Note: the PDK is modified. The flow below ran on IHP SG13G2 with a modified .lib file, in which the cells' delays, pin capacitances and power were randomly rescaled. The results are therefore not those of the original IHP SG13G2. The other PDK files (.lef, .gds, wire RC) are unchanged.

--- src/rtl/pc_sequencer_pkg.sv ---
// Shared types and widths for the PC sequencer.
// Optional branch counter: define PC_SEQ_BRANCH_COUNT_EN.
package pc_sequencer_pkg;

    localparam int WORD_W = 16;
    localparam int OFF_W  = 9;
    localparam int FCNT_W = 3;

    typedef enum logic [1:0] {
        RUN   = 2'd0,
        FLUSH = 2'd1,
        HALT  = 2'd2
    } state_e;

    function automatic logic [WORD_W-1:0] sext_off(
        input logic [OFF_W-1:0] off
    );
        return {{(WORD_W-OFF_W){off[OFF_W-1]}}, off};
    endfunction

endpackage

--- src/rtl/pc_sequencer_if.sv ---
// Fetch-request and branch-resolution handshake bundle.
// The sequencer uses the master side.
interface pc_sequencer_if;
    import pc_sequencer_pkg::*;

    logic              imem_req_o;
    logic              imem_ready_i;
    logic              br_valid_i;
    logic              br_taken_i;
    logic [WORD_W-1:0] br_pc_i;
    logic [OFF_W-1:0]  br_offset_i;
    logic              br_ready_o;

    modport master (
        output imem_req_o,
        output br_ready_o,
        input  imem_ready_i,
        input  br_valid_i,
        input  br_taken_i,
        input  br_pc_i,
        input  br_offset_i
    );

    modport slave (
        input  imem_req_o,
        input  br_ready_o,
        output imem_ready_i,
        output br_valid_i,
        output br_taken_i,
        output br_pc_i,
        output br_offset_i
    );

endinterface

--- src/rtl/pc_sequencer_br_target_calc.sv ---
// Branch target: branch PC plus sign-extended word offset, mod 2^16.
module br_target_calc
    import pc_sequencer_pkg::*;
(
    input  logic [WORD_W-1:0] br_pc,
    input  logic [OFF_W-1:0]  br_offset,
    output logic [WORD_W-1:0] target
);

    assign target = br_pc + sext_off(br_offset);

endmodule

--- src/rtl/pc_sequencer.sv ---
// Fetch PC sequencer with RUN/FLUSH/HALT control.
// Optional taken-branch counter: define PC_SEQ_BRANCH_COUNT_EN.
module pc_sequencer
    import pc_sequencer_pkg::*;
#(
    parameter logic [WORD_W-1:0] RESET_PC     = 16'h0000,
    parameter int                FLUSH_CYCLES = 2
) (
    input  logic              clk,
    input  logic              rst_n,
    input  logic              stall_i,
    input  logic              halt_i,
    pc_sequencer_if.master    bus,
    output logic [WORD_W-1:0] pc_o,
    output logic              flush_o,
    output logic [WORD_W-1:0] br_count_o
);

    localparam logic [1:0] S_RUN   = RUN;
    localparam logic [1:0] S_FLUSH = FLUSH;
    localparam logic [1:0] S_HALT  = HALT;

    localparam logic [FCNT_W-1:0] FLUSH_LD = FCNT_W'(FLUSH_CYCLES);

    logic [1:0]        state_q, state_n;
    logic [WORD_W-1:0] pc_q, pc_n;
    logic [FCNT_W-1:0] cnt_q, cnt_n;
    logic [WORD_W-1:0] target;
    logic              st_run, st_flush, st_halt;
    logic              br_hit, fetch_go;

    br_target_calc u_tgt (
        .br_pc     (bus.br_pc_i),
        .br_offset (bus.br_offset_i),
        .target    (target)
    );

    assign st_run   = (state_q == S_RUN);
    assign st_flush = (state_q == S_FLUSH);
    assign st_halt  = (state_q == S_HALT);

    assign br_hit   = st_run & bus.br_valid_i & bus.br_taken_i;
    assign fetch_go = bus.imem_req_o & bus.imem_ready_i & ~stall_i;

    always_comb begin
        state_n = state_q;
        pc_n    = pc_q;
        cnt_n   = cnt_q;
        unique case (1'b1)
            st_run: begin
                if (br_hit) begin
                    pc_n    = target;
                    cnt_n   = FLUSH_LD;
                    state_n = S_FLUSH;
                end else if (halt_i) begin
                    state_n = S_HALT;
                end else if (fetch_go) begin
                    pc_n = pc_q + 16'd1;
                end
            end
            st_flush: begin
                // A zero count can only appear if the state got corrupted;
                // leave FLUSH rather than wrapping the counter.
                cnt_n = (cnt_q == '0) ? '0 : cnt_q - 1'b1;
                if (cnt_q <= 1) begin
                    state_n = halt_i ? S_HALT : S_RUN;
                end
            end
            st_halt: begin
                if (!halt_i) begin
                    state_n = S_RUN;
                end
            end
            default: begin
                state_n = S_RUN;
            end
        endcase
    end

    always_ff @(posedge clk or negedge rst_n) begin
        if (!rst_n) begin
            state_q <= S_RUN;
            pc_q    <= RESET_PC;
            cnt_q   <= '0;
        end else begin
            state_q <= state_n;
            pc_q    <= pc_n;
            cnt_q   <= cnt_n;
        end
    end

    assign pc_o           = pc_q;
    assign flush_o        = st_flush;
    assign bus.imem_req_o = st_run;
    assign bus.br_ready_o = st_run;

`ifdef PC_SEQ_BRANCH_COUNT_EN
    logic [WORD_W-1:0] bcnt_q;

    always_ff @(posedge clk or negedge rst_n) begin
        if (!rst_n) begin
            bcnt_q <= '0;
        end else if (br_hit && (bcnt_q != '1)) begin
            bcnt_q <= bcnt_q + 16'd1;
        end
    end

    assign br_count_o = bcnt_q;
`else
    assign br_count_o = '0;
`endif

endmodule

--- src/flat_wrapper.sv ---
// flat-port wrapper written by rule: the top's interface ports become plain ports
module pc_sequencer_flat import pc_sequencer_pkg::*;
#(
    parameter logic [WORD_W-1:0] RESET_PC     = 16'h0000,
    parameter int                FLUSH_CYCLES = 2
)
  (clk, rst_n, stall_i, halt_i, pc_o, flush_o, br_count_o, bus_imem_req_o, bus_br_ready_o, bus_imem_ready_i, bus_br_valid_i, bus_br_taken_i, bus_br_pc_i, bus_br_offset_i);
  pc_sequencer_if bus_i ();
  input  logic clk;
  input  logic rst_n;
  input  logic stall_i;
  input  logic halt_i;
  output logic [WORD_W-1:0] pc_o;
  output logic flush_o;
  output logic [WORD_W-1:0] br_count_o;
  output wire logic [$bits(bus_i.imem_req_o)-1:0] bus_imem_req_o;
  output wire logic [$bits(bus_i.br_ready_o)-1:0] bus_br_ready_o;
  input wire logic [$bits(bus_i.imem_ready_i)-1:0] bus_imem_ready_i;
  input wire logic [$bits(bus_i.br_valid_i)-1:0] bus_br_valid_i;
  input wire logic [$bits(bus_i.br_taken_i)-1:0] bus_br_taken_i;
  input wire logic [$bits(bus_i.br_pc_i)-1:0] bus_br_pc_i;
  input wire logic [$bits(bus_i.br_offset_i)-1:0] bus_br_offset_i;
  assign bus_imem_req_o = bus_i.imem_req_o;
  assign bus_br_ready_o = bus_i.br_ready_o;
  assign bus_i.imem_ready_i = bus_imem_ready_i;
  assign bus_i.br_valid_i = bus_br_valid_i;
  assign bus_i.br_taken_i = bus_br_taken_i;
  assign bus_i.br_pc_i = bus_br_pc_i;
  assign bus_i.br_offset_i = bus_br_offset_i;
  pc_sequencer #(.RESET_PC(RESET_PC), .FLUSH_CYCLES(FLUSH_CYCLES)) u_core (.clk(clk), .rst_n(rst_n), .stall_i(stall_i), .halt_i(halt_i), .bus(bus_i), .pc_o(pc_o), .flush_o(flush_o), .br_count_o(br_count_o));
endmodule
--- config.mk ---
export PLATFORM = ihp-sg13g2
export DESIGN_NAME = pc_sequencer_flat
export DESIGN_NICKNAME = d
export VERILOG_FILES = /design/src/rtl/pc_sequencer_pkg.sv /design/src/rtl/pc_sequencer_if.sv /design/src/rtl/pc_sequencer_br_target_calc.sv /design/src/rtl/pc_sequencer.sv /design/src/flat_wrapper.sv
export SDC_FILE = /design/constraint.sdc
export NUM_CORES = 1
export LEC_CHECK = 0
export BUFFER_PORTS_ARGS = -buffer_cell sg13g2_buf_2
export CAP_MARGIN = 15
export CORE_MARGIN = 24
export CORE_UTILIZATION = 48
export CTS_BUF_LIST = sg13g2_buf_16
export DETAILED_ROUTE_END_ITERATION = 6
export LIB_FILES = /design/modified/sg13g2_stdcell_typ_1p20V_25C.lib
export PLACE_DENSITY = 0.78
export SYNTH_ARGS = -nofsm -noshare
export SYNTH_HDL_FRONTEND = slang
export SYNTH_SLANG_ARGS = --single-unit
--- constraint.sdc ---
create_clock -name clk -period 1.7 [get_ports clk]
set_clock_uncertainty 0.1 [all_clocks]
set_input_delay 0.17 -clock clk [delete_from_list [all_inputs] [get_ports clk]]
set_output_delay 0.17 -clock clk [all_outputs]
set_load 0.005 [all_outputs]
--- ihp-sg13g2_excerpts/config.mk ---
# From ihp-sg13g2/config.mk (excerpt)
# The design's config.mk overrides what is set with ?=.
export DONT_USE_CELLS += \
sg13g2_lgcp_1 \
sg13g2_sighold \
sg13g2_slgcp_1 \
sg13g2_dfrbp_2
export MIN_ROUTING_LAYER    ?= Metal2
export MAX_ROUTING_LAYER    ?= Metal5
--- ihp-sg13g2_excerpts/tech.lef ---
# From ihp-sg13g2/lef/sg13g2_tech.lef (excerpt)
LAYER Metal2
  TYPE ROUTING ;
  DIRECTION VERTICAL ;
  PITCH 0.48 ;
  WIDTH 0.20 ;
END Metal2
LAYER Metal3
  TYPE ROUTING ;
  DIRECTION HORIZONTAL ;
  PITCH 0.42 ;
  WIDTH 0.20 ;
END Metal3
LAYER Metal4
  TYPE ROUTING ;
  DIRECTION VERTICAL ;
  PITCH 0.48 ;
  WIDTH 0.20 ;
END Metal4
LAYER Metal5
  TYPE ROUTING ;
  DIRECTION HORIZONTAL ;
  PITCH 0.42 ;
  WIDTH 0.20 ;
END Metal5
# From ihp-sg13g2/lef/sg13g2_stdcell.lef (excerpt)
SITE CoreSite
  CLASS CORE ;
  SIZE 0.48 BY 3.78 ;
END CoreSite
--- ihp-sg13g2_excerpts/setRC.tcl ---
# From ihp-sg13g2/setRC.tcl (excerpt)
# kohm/um and pF/um, for estimates until the routed wires are extracted.
set_layer_rc -layer Metal2 -resistance 2.53519E-03 -capacitance 1.69121E-04
set_layer_rc -layer Metal3 -resistance 1.54329E-03 -capacitance 1.82832E-04
set_layer_rc -layer Metal4 -resistance 6.31424E-04 -capacitance 1.66454E-04
set_layer_rc -layer Metal5 -resistance 6.84051E-04 -capacitance 8.57431E-05
set_wire_rc -signal -resistance 2.07259E-03 -capacitance 1.73072E-04
set_wire_rc -clock -resistance 2.48603E-03 -capacitance 1.44812E-04
--- ihp-sg13g2_excerpts/modified/cells.lib ---
/* Modified .lib (not the original IHP SG13G2 values) */
/* An excerpt, not the whole library; the values are the modified ones that the flow read. It holds,
   for a selection of cell families, the type with the most total area after synthesis. It also
   covers part of the worst setup path after synthesis. Delay tables are given for some arcs of that
   path, cut to the rows and columns near its slews and loads. Where several tables fit an arc's
   edges, the slowest sets its delay; tables that set no delay on this path are left out. Further
   tables are examples, with their first few index points only. Other cells, attributes and tables
   are omitted. */
/* /design/modified/sg13g2_stdcell_typ_1p20V_25C.lib (modified) */
library (sg13g2_stdcell_typ_1p20V_25C) {
  delay_model : table_lookup;
  capacitive_load_unit (1,pf);
  leakage_power_unit : "1pW";
  time_unit : "1ns";
  voltage_unit : "1V";
  nom_voltage : 1.2;
  power_lut_template (POWER_7x7ds1) {
    variable_1 : input_transition_time;
    variable_2 : total_output_net_capacitance;
  }
  lu_table_template (TIMING_DELAY_7x7ds1) {
    variable_1 : input_net_transition;
    variable_2 : total_output_net_capacitance;
  }
  power_lut_template (passive_POWER_7x1ds1) {
    variable_1 : input_transition_time;
  }
  cell (sg13g2_a21o_1) {
    area : 12.7008;
    pin (X) {
      direction : "output";
      function : "((A1*A2)+B1)";
      timing () {
        related_pin : "B1";
        timing_sense : positive_unate;
        timing_type : combinational;
        when : "(A1 * !A2)";
        cell_rise (TIMING_DELAY_7x7ds1) {
          index_1 ("0.0966, 0.174, 0.3294, 0.6408");
          index_2 ("0.001, 0.0234");
          values ( \
            "0.0878181, 0.156345", \
            "0.109282, 0.180166", \
            "0.139232, 0.214918", \
            "0.180207, 0.265827" \
          );
        }
      }
    }
    pin (A1) {
      direction : "input";
      capacitance : 0.00266323;
    }
    pin (A2) {
      direction : "input";
      capacitance : 0.00275119;
    }
    pin (B1) {
      direction : "input";
      capacitance : 0.002579;
    }
  }
  cell (sg13g2_a21oi_1) {
    area : 9.072;
    pin (Y) {
      direction : "output";
      function : "!((A1*A2)+B1)";
      timing () {
        related_pin : "A2";
        timing_sense : negative_unate;
        timing_type : combinational;
        cell_rise (TIMING_DELAY_7x7ds1) {
          index_1 ("0.0186, 0.0966");
          index_2 ("0.001, 0.0234");
          values ( \
            "0.055495, 0.188316", \
            "0.0839557, 0.221833" \
          );
        }
      }
    }
    pin (A1) {
      direction : "input";
      capacitance : 0.00295364;
    }
    pin (A2) {
      direction : "input";
      capacitance : 0.0029885;
    }
    pin (B1) {
      direction : "input";
      capacitance : 0.00282072;
    }
  }
  cell (sg13g2_a221oi_1) {
    area : 14.5152;
    cell_leakage_power : 96.2922;
    pin (Y) {
      direction : "output";
      function : "!((A1*A2)+(B1*B2)+C1)";
      timing () {
        related_pin : "A2";
        timing_sense : negative_unate;
        timing_type : combinational;
        when : "(A1 * B1 * !B2 * !C1)";
        cell_rise (TIMING_DELAY_7x7ds1) {
          index_1 ("0.0186, 0.0966, 0.174");
          index_2 ("0.001, 0.0234, 0.039");
          values ( \
            "0.119807, 0.321462, 0.460064", \
            "0.150377, 0.353301, 0.492112", \
            "0.171144, 0.376954, 0.515987" \
          );
        }
      }
    }
    pin (A1) {
      direction : "input";
      capacitance : 0.00290722;
    }
    pin (A2) {
      direction : "input";
      capacitance : 0.00294242;
    }
    pin (B1) {
      direction : "input";
      capacitance : 0.00286604;
    }
    pin (B2) {
      direction : "input";
      capacitance : 0.00296018;
    }
    pin (C1) {
      direction : "input";
      capacitance : 0.00279878;
    }
  }
  cell (sg13g2_and2_1) {
    area : 9.072;
    cell_leakage_power : 100.455;
    pin (X) {
      direction : "output";
      function : "(A*B)";
    }
    pin (A) {
      direction : "input";
      capacitance : 0.00310192;
    }
    pin (B) {
      direction : "input";
      capacitance : 0.00309407;
    }
  }
  cell (sg13g2_and4_2) {
    area : 16.3296;
    pin (X) {
      direction : "output";
      function : "(A*B*C*D)";
      timing () {
        related_pin : "D";
        timing_sense : positive_unate;
        timing_type : combinational;
        cell_rise (TIMING_DELAY_7x7ds1) {
          index_1 ("0.0186, 0.0966");
          index_2 ("0.001, 0.0468");
          values ( \
            "0.16799, 0.266941", \
            "0.1966, 0.295924" \
          );
        }
      }
    }
    pin (A) {
      direction : "input";
      capacitance : 0.00289588;
    }
    pin (B) {
      direction : "input";
      capacitance : 0.00304095;
    }
    pin (C) {
      direction : "input";
      capacitance : 0.00303828;
    }
    pin (D) {
      direction : "input";
      capacitance : 0.00304646;
    }
  }
  cell (sg13g2_buf_1) {
    area : 7.2576;
    cell_leakage_power : 55.1585;
    pin (X) {
      direction : "output";
      function : "A";
      timing () {
        related_pin : "A";
        timing_sense : positive_unate;
        timing_type : combinational;
        cell_rise (TIMING_DELAY_7x7ds1) {
          index_1 ("0.0186, 0.0966");
          index_2 ("0.001, 0.0234");
          values ( \
            "0.0467188, 0.108396", \
            "0.0779958, 0.140274" \
          );
        }
      }
    }
    pin (A) {
      direction : "input";
      capacitance : 0.00285187;
    }
  }
  cell (sg13g2_dfrbpq_1) {
    area : 48.9888;
    cell_leakage_power : 352.256;
    pin (Q) {
      direction : "output";
      function : "IQ";
      timing () {
        related_pin : "CLK";
        timing_sense : non_unate;
        timing_type : rising_edge;
        cell_rise (TIMING_DELAY_7x7ds1) {
          index_1 ("0.0186, 0.0966, 0.174");
          index_2 ("0.001, 0.0234, 0.039");
          values ( \
            "0.198516, 0.281376, 0.336387", \
            "0.246231, 0.329822, 0.38498", \
            "0.278831, 0.362268, 0.417412" \
          );
        }
      }
    }
    pin (CLK) {
      direction : "input";
      capacitance : 0.00296356;
      internal_power () {
        rise_power (passive_POWER_7x1ds1) {
          index_1 ("0.0186, 0.0966");
          values ( \
            "0.00651761, 0.00628969" \
          );
        }
      }
    }
    pin (D) {
      direction : "input";
      capacitance : 0.00151899;
    }
    pin (RESET_B) {
      direction : "input";
      capacitance : 0.00544273;
    }
    ff (IQ,IQN) {
      clear : "RESET_B'";
      clocked_on : "CLK";
      next_state : "D";
    }
  }
  cell (sg13g2_inv_1) {
    area : 5.4432;
    cell_leakage_power : 45.9923;
    pin (Y) {
      direction : "output";
      function : "!(A)";
      timing () {
        related_pin : "A";
        timing_sense : negative_unate;
        timing_type : combinational;
        cell_rise (TIMING_DELAY_7x7ds1) {
          index_1 ("0.0186, 0.0966");
          index_2 ("0.001, 0.0234, 0.039");
          values ( \
            "0.0201534, 0.083199, 0.125574", \
            "0.0390367, 0.124831, 0.168895" \
          );
        }
      }
    }
    pin (A) {
      direction : "input";
      capacitance : 0.00289612;
    }
  }
  cell (sg13g2_mux2_1) {
    area : 18.144;
    cell_leakage_power : 167.511;
    pin (X) {
      direction : "output";
      function : "(!S*A0)+(S*A1)";
      timing () {
        related_pin : "S";
        timing_sense : negative_unate;
        timing_type : combinational;
        when : "(A0 * !A1)";
        cell_fall (TIMING_DELAY_7x7ds1) {
          index_1 ("0.0186, 0.0966");
          index_2 ("0.001, 0.0234");
          values ( \
            "0.196822, 0.290651", \
            "0.244229, 0.337956" \
          );
        }
      }
    }
    pin (A0) {
      direction : "input";
      capacitance : 0.00316983;
    }
    pin (A1) {
      direction : "input";
      capacitance : 0.00328846;
    }
    pin (S) {
      direction : "input";
      capacitance : 0.00575735;
    }
  }
  cell (sg13g2_nand2_1) {
    area : 7.2576;
    cell_leakage_power : 59.3093;
    pin (Y) {
      direction : "output";
      function : "!(A*B)";
      timing () {
        related_pin : "A";
        timing_sense : negative_unate;
        timing_type : combinational;
        cell_rise (TIMING_DELAY_7x7ds1) {
          index_1 ("0.0186, 0.0966, 0.174");
          index_2 ("0.001, 0.0234, 0.039");
          values ( \
            "0.0209006, 0.0799115, 0.119688", \
            "0.0402092, 0.119152, 0.160348", \
            "0.049845, 0.150243, 0.196359" \
          );
        }
      }
    }
    pin (A) {
      direction : "input";
      capacitance : 0.00291479;
    }
    pin (B) {
      direction : "input";
      capacitance : 0.0030079;
    }
  }
  cell (sg13g2_nor2_1) {
    area : 7.2576;
    cell_leakage_power : 71.3142;
    pin (Y) {
      direction : "output";
      function : "!(A+B)";
      timing () {
        related_pin : "A";
        timing_sense : negative_unate;
        timing_type : combinational;
        cell_rise (TIMING_DELAY_7x7ds1) {
          index_1 ("0.0186, 0.0966, 0.174");
          index_2 ("0.001, 0.0234, 0.039");
          values ( \
            "0.0419479, 0.172917, 0.262696", \
            "0.0656106, 0.20404, 0.294121", \
            "0.078468, 0.231196, 0.322426" \
          );
        }
      }
    }
    pin (A) {
      direction : "input";
      capacitance : 0.00459143;
    }
    pin (B) {
      direction : "input";
      capacitance : 0.00440778;
    }
  }
  cell (sg13g2_o21ai_1) {
    area : 9.072;
    cell_leakage_power : 77.2504;
    pin (Y) {
      direction : "output";
      function : "!((A1+A2)*B1)";
      timing () {
        related_pin : "A1";
        timing_sense : negative_unate;
        timing_type : combinational;
        cell_rise (TIMING_DELAY_7x7ds1) {
          index_1 ("0.0186, 0.0966");
          index_2 ("0.001, 0.0234, 0.039");
          values ( \
            "0.106946, 0.357803, 0.529574", \
            "0.152557, 0.409651, 0.581875" \
          );
        }
      }
      internal_power () {
        related_pin : "B1";
        rise_power (POWER_7x7ds1) {
          index_1 ("0.0186, 0.0966");
          index_2 ("0.001, 0.0234");
          values ( \
            "0.00158805, 0.00206962", \
            "0.00144423, 0.0018483" \
          );
        }
      }
    }
    pin (A1) {
      direction : "input";
      capacitance : 0.00354013;
    }
    pin (A2) {
      direction : "input";
      capacitance : 0.00350763;
    }
    pin (B1) {
      direction : "input";
      capacitance : 0.00337011;
    }
  }
  cell (sg13g2_or2_1) {
    area : 9.072;
    cell_leakage_power : 62.0433;
    pin (X) {
      direction : "output";
      function : "(A+B)";
      timing () {
        related_pin : "A";
        timing_sense : positive_unate;
        timing_type : combinational;
        cell_rise (TIMING_DELAY_7x7ds1) {
          index_1 ("0.0186, 0.0966, 0.174");
          index_2 ("0.001, 0.0234");
          values ( \
            "0.0698947, 0.151703", \
            "0.115978, 0.198435", \
            "0.145696, 0.229231" \
          );
        }
      }
    }
    pin (A) {
      direction : "input";
      capacitance : 0.00249344;
    }
    pin (B) {
      direction : "input";
      capacitance : 0.00232009;
    }
  }
  cell (sg13g2_tielo) {
    area : 7.2576;
    cell_leakage_power : 31.8164;
    pin (L_LO) {
      direction : "output";
      function : "0";
    }
  }
  cell (sg13g2_xnor2_1) {
    area : 14.5152;
    cell_leakage_power : 148.023;
    pin (Y) {
      direction : "output";
      function : "!(A^B)";
      timing () {
        related_pin : "A";
        timing_sense : non_unate;
        timing_type : combinational;
        cell_rise (TIMING_DELAY_7x7ds1) {
          index_1 ("0.0186, 0.0966, 0.174");
          index_2 ("0.001, 0.0234, 0.039");
          values ( \
            "0.0473246, 0.162181, 0.240422", \
            "0.0712859, 0.190167, 0.268725", \
            "0.0861711, 0.214339, 0.293575" \
          );
        }
      }
      internal_power () {
        related_pin : "B";
        rise_power (POWER_7x7ds1) {
          index_1 ("0.0186, 0.0966, 0.174");
          index_2 ("0.001, 0.0234");
          values ( \
            "0.00469325, 0.00467374", \
            "0.00449431, 0.00458732", \
            "0.0044976, 0.00459555" \
          );
        }
      }
    }
    pin (A) {
      direction : "input";
      capacitance : 0.00556557;
    }
    pin (B) {
      direction : "input";
      capacitance : 0.00503743;
    }
  }
}
Results with the modified .lib:
---- Yosys cells after proc, flatten, opt, wreduce, memory -nomap -nowiden ----
Cells that the tools add are included.
storage, ports and cells
  input bits .............................. 32
  logic and storage cells ................. 38
  output and inout bits ................... 35
  bits in registers ....................... 21
cells by class
  multiplexer cells ....................... 12
  equal/unequal tests ..................... 7
  reductions and logical operators ........ 7
  order comparisons ....................... 1
  add/sub/neg operators ................... 3
  bitwise logic cells ..................... 5
operators with widths
  kind                   count
  $mux 16                3
  $add 16x1->16 const B  1
  $add 16x16->16         1
  $mux 2                 5
  $mux 3                 2
  $pmux 2 s3             1
  $pmux 3 s2             1
  $reduce_and 3->1       2
  $and 1x1->1            4
  $ne 2x1->1 const B     2
  $ne 2x2->1 const B     2
  $reduce_bool 2->1      2
  $le 3x1->1 const B     1
  $logic_not 3->1        1
  $ne 3x3->1 const B     1
  $sub 3x1->3 const B    1
  $eq 2x1->1 const B     1
  $eq 2x2->1 const B     1
  $logic_not 2->1        1
  $reduce_and 2->1       1
  $not 1->1              1

---- Depth between registers and ports, before layout ----
  word-level depth ........................ 6
  gate-level depth with buffers ........... 8
  gate-level depth less buffers ........... 7

---- Cells and area by module ----
Synthesis repeated with hierarchy kept, for this count alone.
unflattened totals
  cells, all modules ...................... 217
  area total of the unflattened synthesis .. 3024.5 µm²
modules (own cells, without submodules)
  module          cells an instance  seq. area each (µm²)  instances  area an instance (µm²)
  pc_sequencer    133                1028.8                1          2081.1
  br_target_calc  84                 0.0                   1          943.4

---- Worst setup path after synthesis ----
No wires, ideal clock.
  kind .................................... input to register
  from .................................... input bus_br_pc_i[0]
  to ...................................... register u_core.pc_q[7] (netlist: u_core.pc_o[7])
  slack ................................... 61 ps
  path buffers ............................ 0
  arrival time ............................ 1363 ps
  library setup time ...................... 176 ps
  data required time ...................... 1424 ps
  stages .................................. 7
  cells stage by stage .................... a21oi_1 > a221oi_1 > a221oi_1 > a21o_1 > and4_2 > mux2_1 > a221oi_1
between the ends
  word-level cells in the longest chain between the ends .. 2
RTL lines
  item                    line                               text
  start: declaration      flat_wrapper.sv:21                 input wire logic [$bits(bus_i.br_pc_i)-1:0] bus_br_pc_i;
  $add 16x16->16          pc_sequencer_br_target_calc.sv:10  assign target = br_pc + sext_off(br_offset);
  $mux 16                 pc_sequencer.sv:51                 if (br_hit) begin
  end signal: assignment  pc_sequencer.sv:87                 pc_q <= pc_n;
  end: declaration        pc_sequencer.sv:26                 logic [WORD_W-1:0] pc_q, pc_n;
No other way between the ends.
A chain may end at the register's enable or synchronous reset.

---- Worst setup path after layout ----
  from .................................... input bus_br_pc_i[0]
  to ...................................... register u_core.pc_q[12] (netlist: u_core.pc_o[12])
The elaborated chain is that of the path after synthesis.

---- Cells and area after synthesis, for the excerpt's cell types ----
instances and area
  library cell                   count  area of all instances (µm²)
  dfrbpq_1                       21     1028.8
  xnor2_1                        22     319.3
  o21ai_1                        27     244.9
  nand2_1                        29     210.5
  buf_1                          20     145.2
  nor2_1                         19     137.9
  mux2_1                         6      108.9
  a221oi_1                       7      101.6
  a21oi_1                        10     90.7
  and2_1                         9      81.6
  inv_1                          13     70.8
  a21o_1                         3      38.1
  or2_1                          2      18.1
  and4_2                         1      16.3
  tielo                          1      7.3
  types not in the excerpt (12)  60     644.0
  all cells                      250    3264.0

---- Slew, load and delay along the worst setup path after synthesis ----
No wires, ideal clock.
start of the path
  kind .................................... input to register
  arrival at the input port ............... 0.1700 ns
arcs
  library cell  pins     transitions   slew at the input (ns)  load capacitance (pF)  arc delay (ns)
  a21oi_1       A2 to Y  fall to rise  0.0000                  0.0058                 0.0768
  a221oi_1      A1 to Y  rise to fall  0.0738                  0.0113                 0.1262
  a221oi_1      A2 to Y  fall to rise  0.1177                  0.0159                 0.2919
  a21o_1        B1 to X  rise to rise  0.2689                  0.0031                 0.1346
  and4_2        D to X   rise to rise  0.0376                  0.0114                 0.1975
  mux2_1        S to X   rise to fall  0.0584                  0.0029                 0.2289
  a221oi_1      A2 to Y  fall to rise  0.0500                  0.0015                 0.1367
end of the path
  arrival time ............................ 1.3625 ns
  data required time ...................... 1.4240 ns
  slack ................................... 0.0615 ns

Results with the modified .lib:
==> qor.yml <==
outcome: "complete, no violations"
fp.dieW_um: 130.5
wl_per_cell_um: 21.91
routed-wl-metal3_um: 3109
startpoint_type: "primary input"
worstReg2RegEnd: "u_core.pc_o[13]"
io_pins: 67
cts_root_buf: "buf_16"
pwr_density_cell_mw_per_mm2: 486.3
min_path_type: "primary input to flop"
slew_violations: 0
place_ws_ps: -36.34
dpl.cell_count: 329
hold_viol: 0
wirelength_metal2_um: 4115
hold_ws_ps: 119.1
first_global_vias: 1870
clk_pin_slew_ps: 20
port-buffer-count: 50
cp_cell_sequence: "buf_2 -> nand3_1 -> a221oi_1 -> nand2_1 -> a221oi_1 -> buf_8 -> mux2_1 -> xnor2_1 -> o21ai_1"
wl_um: 7383
r2r_cells: 7
core_area_mm2: 0.006516
ant_nets: 0
firstDrtPassIters: 4
nets: 368
synth_seq_area_share: 0.3152
worst_slack_ps: 91.78
reg2reg_from: "u_core.pc_o[7]"
via_per_inst: 5.576
taps: 0
metal4_length_um: 158
vias: 1879
drive_gt1_frac: 0.1751
hold_end: "u_core.state_q[1]"
postPlaceCellArea_mm2: 0.003943
h-tree-depth: 2
fin_total_pwr_mw: 2.046
syn_avg_cell_area_um2: 13.06
ff2ff_setup_slack_ps: 130
synth_xor_area_frac: 0.1379
grt_overflow_total: 0
stdcell_count: 337
path_class: "primary input to flop"
synth_area_mm2: 0.003264
setup_violations: 0
yosys-mux-area-fraction: 0.03335
drtIter0Drc: 87
fp.dieH_um: 130.5
worstPathMaxFanout: 7
fmaxAchievable_mhz: 621.8
multi_input_area_mm2: 0.002025
ys_ff_latch: 21
slowest_delay_ps: 240
tightest_slew_ps: 224.4
critical-path-slowest-cell: "mux2_1"
slew_headroom: 0.9105
synth_compound_area_frac: 0.1556
row_count: 21
worstHoldStart: "halt_i"
fin_area_mm2: 0.004208
post-route-util: 0.6458
grt_max_degree: 9
num-fill-cells: 359
die_area_mm2: 0.01702
antenna_cells: 0
cp-end-kind: "flop"
clock_latency_ps: 130
synthCells: 250
grt_pass1_wl_um: 11790
period_minus_slack_ps: 1608
ir_drop_uv: 1636
dpl.hpwl_um: 6279
drv_fanout: 0
ctsHoldBuffers: 0
ys_warn_count: 1
initial_core_util: 0.5010
drc_errors: 0
cpMostUsedCell: "a221oi_1"
yosys.area_share.simple: 0.2868
hold_path_depth: 2
setup_tns_ps: 0
cellLeakagePower_nw: 95.72
grt_usage: 0.05932
arrival_ps: 1450
area_growth_pct: 28.90
postCtsSetupBuffers: 0
synth_comb_area_leader: "simple AND/OR/NAND/NOR gates"
cts_made_buffers: 5
gp_congestion: 0.5294
regArea_mm2: 0.001029
clock-sinks: 21
clock_tree.buffer_depth: 2
grt_setup_unrepaired: "false"
antenna_found_initial: 0
drv_cap: 0
required_ps: 1550
fin_crit_sh: 0.9460
synth_cell_types: 27
cts_tree: "done"
[final cells by class]
| type | instances | area share |
|---|---|---|
| Tie cell | 16 | 0.02760 |
| Sequential cell | 21 | 0.2445 |
| Timing Repair Buffer | 85 | 0.1721 |
| Clock buffer | 5 | 0.05390 |
| Multi-Input combinational cell | 194 | 0.4812 |
| Clock inverter | 3 | 0.003881 |
| Inverter | 13 | 0.01682 |
[worst max-delay path, delay by kind of cell]
family	cells	cell delay, ps
and+or+nand+nor	2	180
muxes	1	240
xor gates and xnor gates	1	110
buffers and inverters	2	200
AOI/OAI and AO/OA	3	560
[kinds of logic (layout without fill, tap and decap cells)]
kind of cell	Yosys count	after routing
and+or+nand+nor	107	107
AOI/OAI and AO/OA	50	50
buffers and inverters	34	106
xor gates and xnor gates	31	31
DFF	21	21
muxes	6	6
other	1	16
[placed cells by master (no fill, tap or decap), types with 7 or more instances in the layout]
| cell | count |
|---|---|
| xor2_1 | 9 |
| nand2_1 | 29 |
| o21ai_1 | 27 |
| a21oi_1 | 10 |
| inv_1 | 16 |
| nor3_1 | 9 |
| and2_1 | 9 |
| buf_1 | 34 |
| nand3_1 | 10 |
| nor2_1 | 19 |
| dfrbpq_1 | 21 |
| buf_2 | 50 |
| tielo | 16 |
| a221oi_1 | 7 |
| xnor2_1 | 22 |
[registers in the layout (all words and copies together), names as in the netlist]
| name | flops |
|---|---|
| u_core.pc_o | 16 |
| u_core.cnt_q | 3 |
| u_core.state_q | 2 |
[synth_stat cells (all sizes together)]
library cell	number	share of area
nor2	19	0.042
nor2b	5	0.014
tielo	1	0.0022
or2	2	0.0056
xnor2	22	0.098
nor3	9	0.025
a21o	3	0.012
nor4	5	0.017
mux2	6	0.033
and4	3	0.014
xor2	9	0.040
buf	21	0.047
nand4	6	0.020
a22oi	3	0.010
inv	13	0.022
nand2	29	0.064
a21oi	10	0.028
dfrbpq	21	0.32
and2	9	0.025
nand3	10	0.028
o21ai	27	0.075
nand2b	6	0.017
and3	3	0.012
a221oi	7	0.031
nand3b	1	0.0039
[metal layers]
metal / share of wire / track usage / vias to the layer above
Metal5: 0 / 0 / -
Metal4: 0.021 / 0 / 0
Metal3: 0.42 / 0.09208 / 37
Metal2: 0.56 / 0.1522 / 817
Metal1: - / - / 1025
[power breakdown]
group          switching (mW)  internal [mW]  total [mW]
sequential              0.122          0.568       0.689
combinational           0.395          0.320       0.715
clock                   0.183          0.459       0.642
[what timing repair did]
action | 4_1_cts | 5_1_grt
setup endpoints to repair | 0 | 5
resized for setup | 0 | 2
endpoints found under the hold margin | 0 | 0
[worst max-delay path by stage]
stage	start	to	slack (ps)	cells past startpoint
after global routing	bus_br_pc_i[0]	u_core.pc_o[7]	2	9
after global placement	bus_br_pc_i[0]	u_core.pc_o[7]	10	9
after CTS	u_core.pc_o[7]	u_core.pc_o[14]	60	7
after detailed placement	bus_br_pc_i[0]	u_core.pc_o[12]	-40	9
final	bus_br_pc_i[0]	u_core.pc_o[12]	90	9
after floorplan	bus_br_pc_i[0]	u_core.pc_o[7]	60	7
(Power assumes the default switching activity.)
